**src/rtl/ahb_slave_pipe.sv**
```systemverilog
// rtl/ahb_slave_pipe.sv - AHB-side front end of the AHB-to-APB bridge
// Pipelines accepted transfers, decodes the peripheral select, tracks bursts and drives ERROR.

module ahb_slave_pipe #(
  parameter int                ADDR_W    = 32,
  parameter int                DATA_W    = 32,
  parameter logic [ADDR_W-1:0] SLV0_BASE = 32'h8000_0000,
  parameter logic [ADDR_W-1:0] SLV1_BASE = 32'h8400_0000,
  parameter logic [ADDR_W-1:0] SLV2_BASE = 32'h8800_0000,
  parameter logic [ADDR_W-1:0] SLV_SIZE  = 32'h0400_0000
) (
  input  logic              clock,
  input  logic              Hresetn,
  input  logic              Hwrite,
  input  logic              Hreadyin,
  input  logic [1:0]        Htrans,
  input  logic [2:0]        Hsize,
  input  logic [2:0]        Hburst,
  input  logic [ADDR_W-1:0] Haddr,
  input  logic [DATA_W-1:0] Hwdata,
  output logic              valid,
  output logic [ADDR_W-1:0] Haddr1,
  output logic [ADDR_W-1:0] Haddr2,
  output logic [DATA_W-1:0] Hwdata1,
  output logic [DATA_W-1:0] Hwdata2,
  output logic              Hwritereg,
  output logic [2:0]        tempselx,
  output logic [1:0]        Hresp,
  output logic              Hready_err,
  output logic              burst_err
);

  localparam logic [1:0] T_IDLE   = 2'b00;
  localparam logic [1:0] T_NONSEQ = 2'b10;
  localparam logic [2:0] B_INCR   = 3'b001;

  typedef enum logic [1:0] {E_OK, E_ERR1, E_ERR2} err_state_t;
  typedef enum logic       {B_IDLE, B_BURST} burst_state_t;

  err_state_t        estate, estate_nxt;
  burst_state_t      bstate, bstate_nxt;
  logic [4:0]        cnt, cnt_nxt, load_cnt;
  logic [2:0]        hburst_r, hburst_nxt;
  logic              incr_open, incr_nxt;
  logic [ADDR_W-1:0] prev_addr, prev_nxt;
  logic              berr_nxt;
  logic              acc, mapped, take;
  logic [ADDR_W-1:0] nbeats, size_bytes, incr_addr, wrap_mask, exp_addr;
  logic              seq_bad;

  // Upper bound evaluated one bit wider so a region ending at the top of the map still decodes.
  function automatic logic in_rgn(input logic [ADDR_W-1:0] a, input logic [ADDR_W-1:0] base);
    logic [ADDR_W:0] lim;
    lim = {1'b0, base} + {1'b0, SLV_SIZE};
    return (a >= base) && ({1'b0, a} < lim);
  endfunction

  assign tempselx = {in_rgn(Haddr, SLV2_BASE), in_rgn(Haddr, SLV1_BASE), in_rgn(Haddr, SLV0_BASE)};
  assign acc      = Hreadyin && Htrans[1];
  assign mapped   = |tempselx;
  assign valid    = Hresetn && acc && mapped;
  assign take     = acc && (estate != E_ERR1);

  always_ff @(posedge clock or negedge Hresetn) begin
    if (!Hresetn) begin
      Haddr1    <= '0;
      Haddr2    <= '0;
      Hwdata1   <= '0;
      Hwdata2   <= '0;
      Hwritereg <= 1'b0;
    end else if (Hreadyin) begin
      Haddr1    <= Haddr;
      Haddr2    <= Haddr1;
      Hwdata1   <= Hwdata;
      Hwdata2   <= Hwdata1;
      Hwritereg <= Hwrite;
    end
  end

  always_comb begin
    estate_nxt = estate;
    case (estate)
      E_OK:    if (acc && !mapped) estate_nxt = E_ERR1;
      E_ERR1:  estate_nxt = E_ERR2;
      default: estate_nxt = E_OK;
    endcase
  end

  assign Hresp      = (estate != E_OK) ? 2'b01 : 2'b00;
  assign Hready_err = (estate != E_ERR1);

  always_comb begin
    case (Hburst[2:1])
      2'd1:    load_cnt = 5'd3;
      2'd2:    load_cnt = 5'd7;
      2'd3:    load_cnt = 5'd15;
      default: load_cnt = 5'd0;
    endcase
    case (hburst_r[2:1])
      2'd1:    nbeats = ADDR_W'(4);
      2'd2:    nbeats = ADDR_W'(8);
      default: nbeats = ADDR_W'(16);
    endcase
  end

  // Odd burst codes increment; even codes wrap on an (nbeats << Hsize) boundary.
  assign size_bytes = ADDR_W'(1) << Hsize;
  assign incr_addr  = prev_addr + size_bytes;
  assign wrap_mask  = (nbeats << Hsize) - ADDR_W'(1);
  assign exp_addr   = hburst_r[0] ? incr_addr : ((prev_addr & ~wrap_mask) | (incr_addr & wrap_mask));
  assign seq_bad    = (Hburst != hburst_r) || (Haddr != exp_addr);

  always_comb begin
    bstate_nxt = bstate;
    cnt_nxt    = cnt;
    hburst_nxt = hburst_r;
    incr_nxt   = incr_open;
    prev_nxt   = prev_addr;
    berr_nxt   = 1'b0;
    if (take) begin
      if (!mapped) begin
        bstate_nxt = B_IDLE;
        cnt_nxt    = 5'd0;
        incr_nxt   = 1'b0;
      end else begin
        prev_nxt = Haddr;
        if (Htrans == T_NONSEQ) begin
          berr_nxt   = (bstate == B_BURST) && (cnt != 5'd0);
          hburst_nxt = Hburst;
          incr_nxt   = (Hburst == B_INCR);
          if (load_cnt != 5'd0) begin
            bstate_nxt = B_BURST;
            cnt_nxt    = load_cnt;
          end else begin
            bstate_nxt = B_IDLE;
            cnt_nxt    = 5'd0;
          end
        end else if (bstate == B_BURST) begin
          berr_nxt = seq_bad;
          cnt_nxt  = cnt - 5'd1;
          if (cnt == 5'd1) bstate_nxt = B_IDLE;
        end else if (incr_open) begin
          berr_nxt = seq_bad;
        end else begin
          berr_nxt = 1'b1;
        end
      end
    end else if (Hreadyin && Htrans == T_IDLE) begin
      incr_nxt = 1'b0;
    end
  end

  always_ff @(posedge clock or negedge Hresetn) begin
    if (!Hresetn) begin
      estate    <= E_OK;
      bstate    <= B_IDLE;
      cnt       <= 5'd0;
      hburst_r  <= 3'd0;
      incr_open <= 1'b0;
      prev_addr <= '0;
      burst_err <= 1'b0;
    end else begin
      estate    <= estate_nxt;
      bstate    <= bstate_nxt;
      cnt       <= cnt_nxt;
      hburst_r  <= hburst_nxt;
      incr_open <= incr_nxt;
      prev_addr <= prev_nxt;
      burst_err <= berr_nxt;
    end
  end

endmodule

```
**config.mk**
```make
export PLATFORM = asap7
export DESIGN_NAME = ahb_slave_pipe
export DESIGN_NICKNAME = d
export VERILOG_FILES = /design/src/rtl/ahb_slave_pipe.sv
export SDC_FILE = /design/constraint.sdc
export NUM_CORES = 1
export LEC_CHECK = 0
export BUFFER_PORTS_ARGS = -buffer_cell BUFx3_ASAP7_75t_R
export CAP_MARGIN = 40
export CORE_MARGIN = 3
export CORE_UTILIZATION = 55
export CORNER = TC
export CTS_CLUSTER_DIAMETER = 15
export CTS_CLUSTER_SIZE = 14
export DETAILED_ROUTE_END_ITERATION = 10
export PLACE_DENSITY_LB_ADDON = 0.05
export SETUP_SLACK_MARGIN = 50.0
export SLEW_MARGIN = 25
export SYNTH_ARGS = -nofsm -noshare
export SYNTH_HDL_FRONTEND = slang
export SYNTH_SLANG_ARGS = --single-unit
```
**constraint.sdc**
```tcl
# times in ps, capacitances in fF
create_clock -name clock -period 1290 [get_ports clock]
set_input_delay 64.5 -clock clock [delete_from_list [all_inputs] [get_ports clock]]
set_output_delay 64.5 -clock clock [all_outputs]
set_load 1 [all_outputs]
```
==> impl_metrics.toml, run 1 <==
[outcome]
status = "finished, final reports clean"

[sta]
tightest_slew_ps = 186
drv_slew = 0
fmax_mhz = 1880
rsz0062_at_grt = "no"
min_period_ps = 533
fin_crit_sh = 0.413
fin_skew_ps = 11.3
setup_tns_ps = 0
hold_violations = 0
maxSlewHeadroom = 0.420
setup_viol = 0

[global_routing]
track_usage = 0.0838
grt_pass1_vias = 9174
grt_pass1_wl_um = 5130
grt_start_max_net_pins = 127
overflow = 0

[final_layout]
syn_to_final_growth_pct = 28.0
num-nets-final = 1499
stdcell_count = 1548
n_antenna_cell = 0
multi_input_area_um2 = 60.3
n_fill_cell = 1328
layout_common_cells = "BUFx3, DFFASRHQNx1, TIEHIx1"
layout_commonest_cell = "BUFx3"
register_area_um2 = 66.0
layout-drive-gt1-share = 0.340

[floorplanning]
dieArea_um2 = 476
core_area_um2 = 243
ios = 213
start_util = 0.567
die-height_um = 21.8
die_w_um = 21.8
rows = 57

[route]
drcViolationCount = 0
drtIter0Drc = 231
drtAntennaViolNets = 0
route.final.wire_length_um = 3380
first_pass_iters = 4
wl_per_cell_um = 2.18
vias = 9978
wl_m3_um = 1630
wl_m4_um = 371
m2_length_um = 1150
vias_per_cell = 6.45

[pwr]
pwr-share-clk = 0.306
intPower_w = 0.000288
p_comb_frac = 0.294
p_seq_frac = 0.400
switching_share = 0.338
power_density_mw_per_mm2 = 2470
p_leak_nw = 121
peakVddDrop_uv = 1070
netSwitchingPower_w = 0.000147

[critical_path]
critPathMaxFanout = 11
cp_top_family = "simple AND/OR/NAND/NOR gates"
worstPathBufferInverterCount = 1
cp.arrival_ps = 609
path_class = "reg -> reg"
path_cells = "OR3x1, OR3x1, OR5x1, OR5x1, INVx1, OAI21x1, OR4x1, OA22x2, OR4x1, OR5x1, OA31x2"
critPathSlowestCell = "DFFASRHQNx1"
critPathRequiredTime_ps = 1366
crit_top_cell = "OR5x1"
slowest_delay_ps = 96
timing.critical_path.to_type = "flip-flop"
start_kind = "flip-flop"

[clock_network]
holdBufCountCts = 61
postCtsSetupBuffers = 0
path_clk_slew_ps = 18
clock_tree.buffer_depth = 2
cts_made_buffers = 17
clock_latency_ps = 91
htreeDepth = 4
root_buffer = "BUFx4"
cts.sinks = 174
ctsResizeCount = 0
cts_tree = "done"

[place]
io_buffers = 211
dp_hpwl_um = 2590
gp_congestion = 0.572
dpl.cell_count = 1449

[synth]
yosys_warnings = 1
synthCells = 995
synth_seq_area_share = 0.479
synth_seq_cells = 174
synthArstFlopShare = 1.00
synth.distinct_cells = 35
synth_top_area_share = 0.479
syn_area_um2 = 138
synth_top_flop_cell = "DFFASRHQNx1"
yosysTopAreaCell = "DFFASRHQNx1"
avgSynthCellArea_um2 = 0.138
yosys-top-cells-area = "DFFASRHQNx1, AO21x1, NOR2x1"

[run]
cap_violations = 0

[min_path]
hp-class = "in -> reg"
-- path summary, 6_finish.rpt --
| check | endpoint | depth (start not counted) | start | slack (ps) |
|---|---|---|---|---|
| worst min-delay path | Haddr1[24]$_DFFE_PN0P_ | 2 | Haddr[24] | 6 |
| min in group asynchronous | Hwdata2[29]$_DFFE_PN0P_ | 3 | Hresetn | 14 |
| worst min register to register | prev_addr[31]$_DFFE_PN0P_ | 1 | prev_addr[31]$_DFFE_PN0P_ | 59 |
| worst max-delay path | burst_err$_DFF_PN0_ | 11 | hburst_r[0]$_DFFE_PN0P_ | 757 |
| worst max register to register | burst_err$_DFF_PN0_ | 11 | hburst_r[0]$_DFFE_PN0P_ | 757 |
| max in group asynchronous | prev_addr[1]$_DFFE_PN0P_ | 5 | Hresetn | 1064 |
-- layout make-up --
cell class              instances  area share
repair buffers                285       0.142
tie cells                     175      0.0435
clock inverters                13      0.0152
clock buffers                  18      0.0203
inverters                     172      0.0427
well taps                     114      0.0189
flip-flops and latches        174       0.375
multi-input cells             597       0.343
-- cells in the mapped netlist, types with 9 or more instances --
cell,count
NAND2x1,82
AOI21x1,10
OR2x2,9
XNOR2x2,45
AO21x1,120
BUFx2,48
OR5x1,12
OR4x1,17
OR3x1,22
NOR2x1,112
INVx1,172
AND3x1,16
AND2x2,16
DFFASRHQNx1,174
OA21x2,83
-- cells by family (layout without fill, tap and decap cells) --
logic type	Yosys count	after routing	share of synthesized area
buffers and inverters	222	488	0.0814
and+or+nand+nor	299	299	0.198
xor gates and xnor gates	52	52	0.0606
other	2	175	0.000636
DFF	174	174	0.479
adders and majority gates	1	1	0.00148
AOI/OAI and AO/OA	245	245	0.179
-- sequential cells by signal, indices dropped and copies added (netlist names) --
signal     count
cnt            5
Haddr1        32
prev_addr     32
Hwdata2       32
Hwdata1       32
Hwritereg      1
Haddr2        32
incr_open      1
estate         2
bstate         1
hburst_r       3
burst_err      1
-- per-stage QoR --
stage	cell area, um^2	worst slack (ps)	hold WS (ps)	util	total power [W]
3_3_place_gp	164	724	59.7	0.675	0.000300
2_1_floorplan	145	735	43.3	-	0.000262
6_report	176	757	5.81	0.726	0.000436
3_5_place_dp	165	716	59.8	0.678	0.000302
4_1_cts	175	760	0.0460	0.722	0.000437
5_1_grt	176	744	0.101	0.726	0.000450
-- power groups by stage --
stage / registers, W / clock network [W] / logic (W)
floorplan: 0.000172 / 0 / 0.0000893
global placement: 0.000177 / 0 / 0.000123
detailed placement: 0.000177 / 0 / 0.000125
CTS: 0.000174 / 0.000135 / 0.000129
global route: 0.000176 / 0.000139 / 0.000136
finish: 0.000174 / 0.000133 / 0.000128
-- metal layers --
metal  vias to the layer above  GRT usage  part of all wire
M1                        3858          -                 -
M2                        5398      0.173              0.34
M3                         555      0.167              0.48
M4                         165     0.0358              0.11
M5                           2     0.0348             0.066
M6                           0          0                 0
M7                           -          0                 0
(Power assumes the default switching activity.)
==> run 2: changes to the inputs <==
- CORE_UTILIZATION: 55 -> 51
- clock period: 1290 -> 458 ps (I/O delays scaled with it)
==> impl_metrics.toml, run 2 (synthesis gave the netlist of run 1 again) <==
[floorplanning]
die-height_um = 22.4
dieArea_um2 = 503
ios = 213
rows = 59
start_util = 0.528
core_area_um2 = 261
die_w_um = 22.4

[clock_network]
cts.sinks = 174
htreeDepth = 4
root_buffer = "BUFx4"
path_clk_slew_ps = 20
clock_latency_ps = 88
clock_tree.buffer_depth = 2
cts_made_buffers = 17
cts_tree = "done"

[pwr]
power_density_mw_per_mm2 = 6750
netSwitchingPower_w = 0.000437
p_comb_frac = 0.323
p_leak_nw = 138
switching_share = 0.337
p_seq_frac = 0.373
pwr-share-clk = 0.305
power_w = 0.00129
intPower_w = 0.000858
peakVddDrop_uv = 3600

[min_path]
hp-class = "in -> reg"

[run]
cap_violations = 0

[route]
first_pass_iters = 4
wl_per_cell_um = 2.07
m2_length_um = 1280
wl_m4_um = 378
drtIter0Drc = 293
wl_m3_um = 1770
drcViolationCount = 0
drtAntennaViolNets = 0
vias = 11100
route.final.wire_length_um = 3650
vias_per_cell = 6.26

[sta]
rsz0062_at_grt = "yes"
fmax_mhz = 2120
tightest_slew_ps = 187
hold_violations = 0
drv_slew = 0
maxSlewHeadroom = 0.416
setup_viol = 1
fin_skew_ps = 9.17
min_period_ps = 472
fin_crit_sh = 1.03
fin_ws_ps = -13.9

[final_layout]
layout_common_cells = "BUFx2, BUFx3, DFFASRHQNx1, TIEHIx1, INVx1"
n_antenna_cell = 0
n_fill_cell = 1416
syn_to_final_growth_pct = 39.3
num-nets-final = 1710
layout_commonest_cell = "BUFx2"
finalInstanceArea_um2 = 192
layout-drive-gt1-share = 0.426

[critical_path]
path_cells = "NOR2x1, FAx1, INVx1, OA211x2, AO221x1, AO21x1, AOI22x1, OR5x1, OR3x1, AND2x2, OR4x1, OR5x1, OA31x2"
critPathSlowestCell = "DFFASRHQNx1"
critPathRequiredTime_ps = 536
critPathMaxFanout = 6
start_kind = "flip-flop"
path_class = "reg -> reg"
crit_top_cell = "OR5x1"
worstPathBufferInverterCount = 1
timing.critical_path.to_type = "flip-flop"
cp.arrival_ps = 550
cp_top_family = "simple AND/OR/NAND/NOR gates"
slowest_delay_ps = 65

[place]
io_buffers = 211
dp_hpwl_um = 2600
place_ws_ps = -22.2
placed_cell_area_um2 = 167
gp_congestion = 0.570

[global_routing]
track_usage = 0.0857
grt_start_max_net_pins = 127
overflow = 0
grt_pass1_vias = 10100
grt_pass1_wl_um = 5560

[outcome]
violations = "setup timing"
status = "finished with violations"
-- run 2: cell count changes in the layout (fill, tap and decap cells not counted), sizes merged --
cell	delta
BUF	+212
INV	+2
CKINVDC	-2
-- run 2: path summary, 6_finish.rpt --
kind,from,to,slack (ps),cells past startpoint
worst max register to register,prev_addr[0]$_DFFE_PN0P_,burst_err$_DFF_PN0_,-14,13
worst min register to register,prev_addr[31]$_DFFE_PN0P_,prev_addr[31]$_DFFE_PN0P_,59,1
worst min-delay path,Hwdata[30],Hwdata1[30]$_DFFE_PN0P_,3,5
min in group asynchronous,Hresetn,Hwdata2[12]$_DFFE_PN0P_,11,5
max in group asynchronous,Hresetn,cnt[2]$_DFFE_PN0P_,323,7
worst max-delay path,prev_addr[0]$_DFFE_PN0P_,burst_err$_DFF_PN0_,-14,13
-- run 2: stage by stage --
stage               utilization  hold slack [ps]  std cells  setup TNS (ps)
global placement          0.640             41.7       1479           -14.7
finish                    0.736             3.13       1764           -13.9
detailed placement        0.640             42.9       1479           -22.2
global route              0.736            0.515       1764           -21.6
CTS                       0.730           0.0645       1748           -6.79
floorplan                     -             1.74       1168           -20.3
-- run 2: worst reg2reg max path: stages, from the launching register on --
cell	delay [ps]
DFFASRHQNx1	65
NOR2x1	20
FAx1	29
INVx1	25
OA211x2	31
AO221x1	29
AO21x1	26
AOI22x1	22
OR5x1	63
OR3x1	35
AND2x2	20
OR4x1	33
OR5x1	41
OA31x2	26
-- run 2: cell type report --
class                           count  area, um^2  share of cell area
Multi-Input combinational cell    597        60.3               0.315
Tie cell                          175        7.65              0.0399
Inverter                          172        7.58              0.0395
Clock buffer                       19        3.75              0.0195
Timing Repair Buffer              496        40.6               0.212
Sequential cell                   174        66.0               0.344
Clock inverter                     13        2.43              0.0127
Tap cell                          118        3.44              0.0179
-- run 2: power groups by stage --
stage | Combinational (W) | Sequential (W) | Clock [W]
6_report | 0.000418 | 0.000482 | 0.000395
5_1_grt | 0.000440 | 0.000486 | 0.000413
4_1_cts | 0.000416 | 0.000482 | 0.000399
3_5_place_dp | 0.000371 | 0.000491 | 0
3_3_place_gp | 0.000369 | 0.000490 | 0
2_1_floorplan | 0.000254 | 0.000485 | 0
-- run 2: layer usage --
metal | vias up | global-route usage
M6 | 0 | 0
M5 | 2 | 0.0327
M1 | 4281 | -
M3 | 635 | 0.173
M7 | - | 0
M4 | 155 | 0.0341
M2 | 5977 | 0.179
-- run 2: repair_timing --
item | 4_1_cts | 5_1_grt
hold buffers | 237 | 13
endpoints found under the hold margin | 172 | 13
setup buffers | 0 | 1
setup endpoints to repair | 1 | 1
gates resized for setup | 1 | 0
pin swaps | 1 | 1
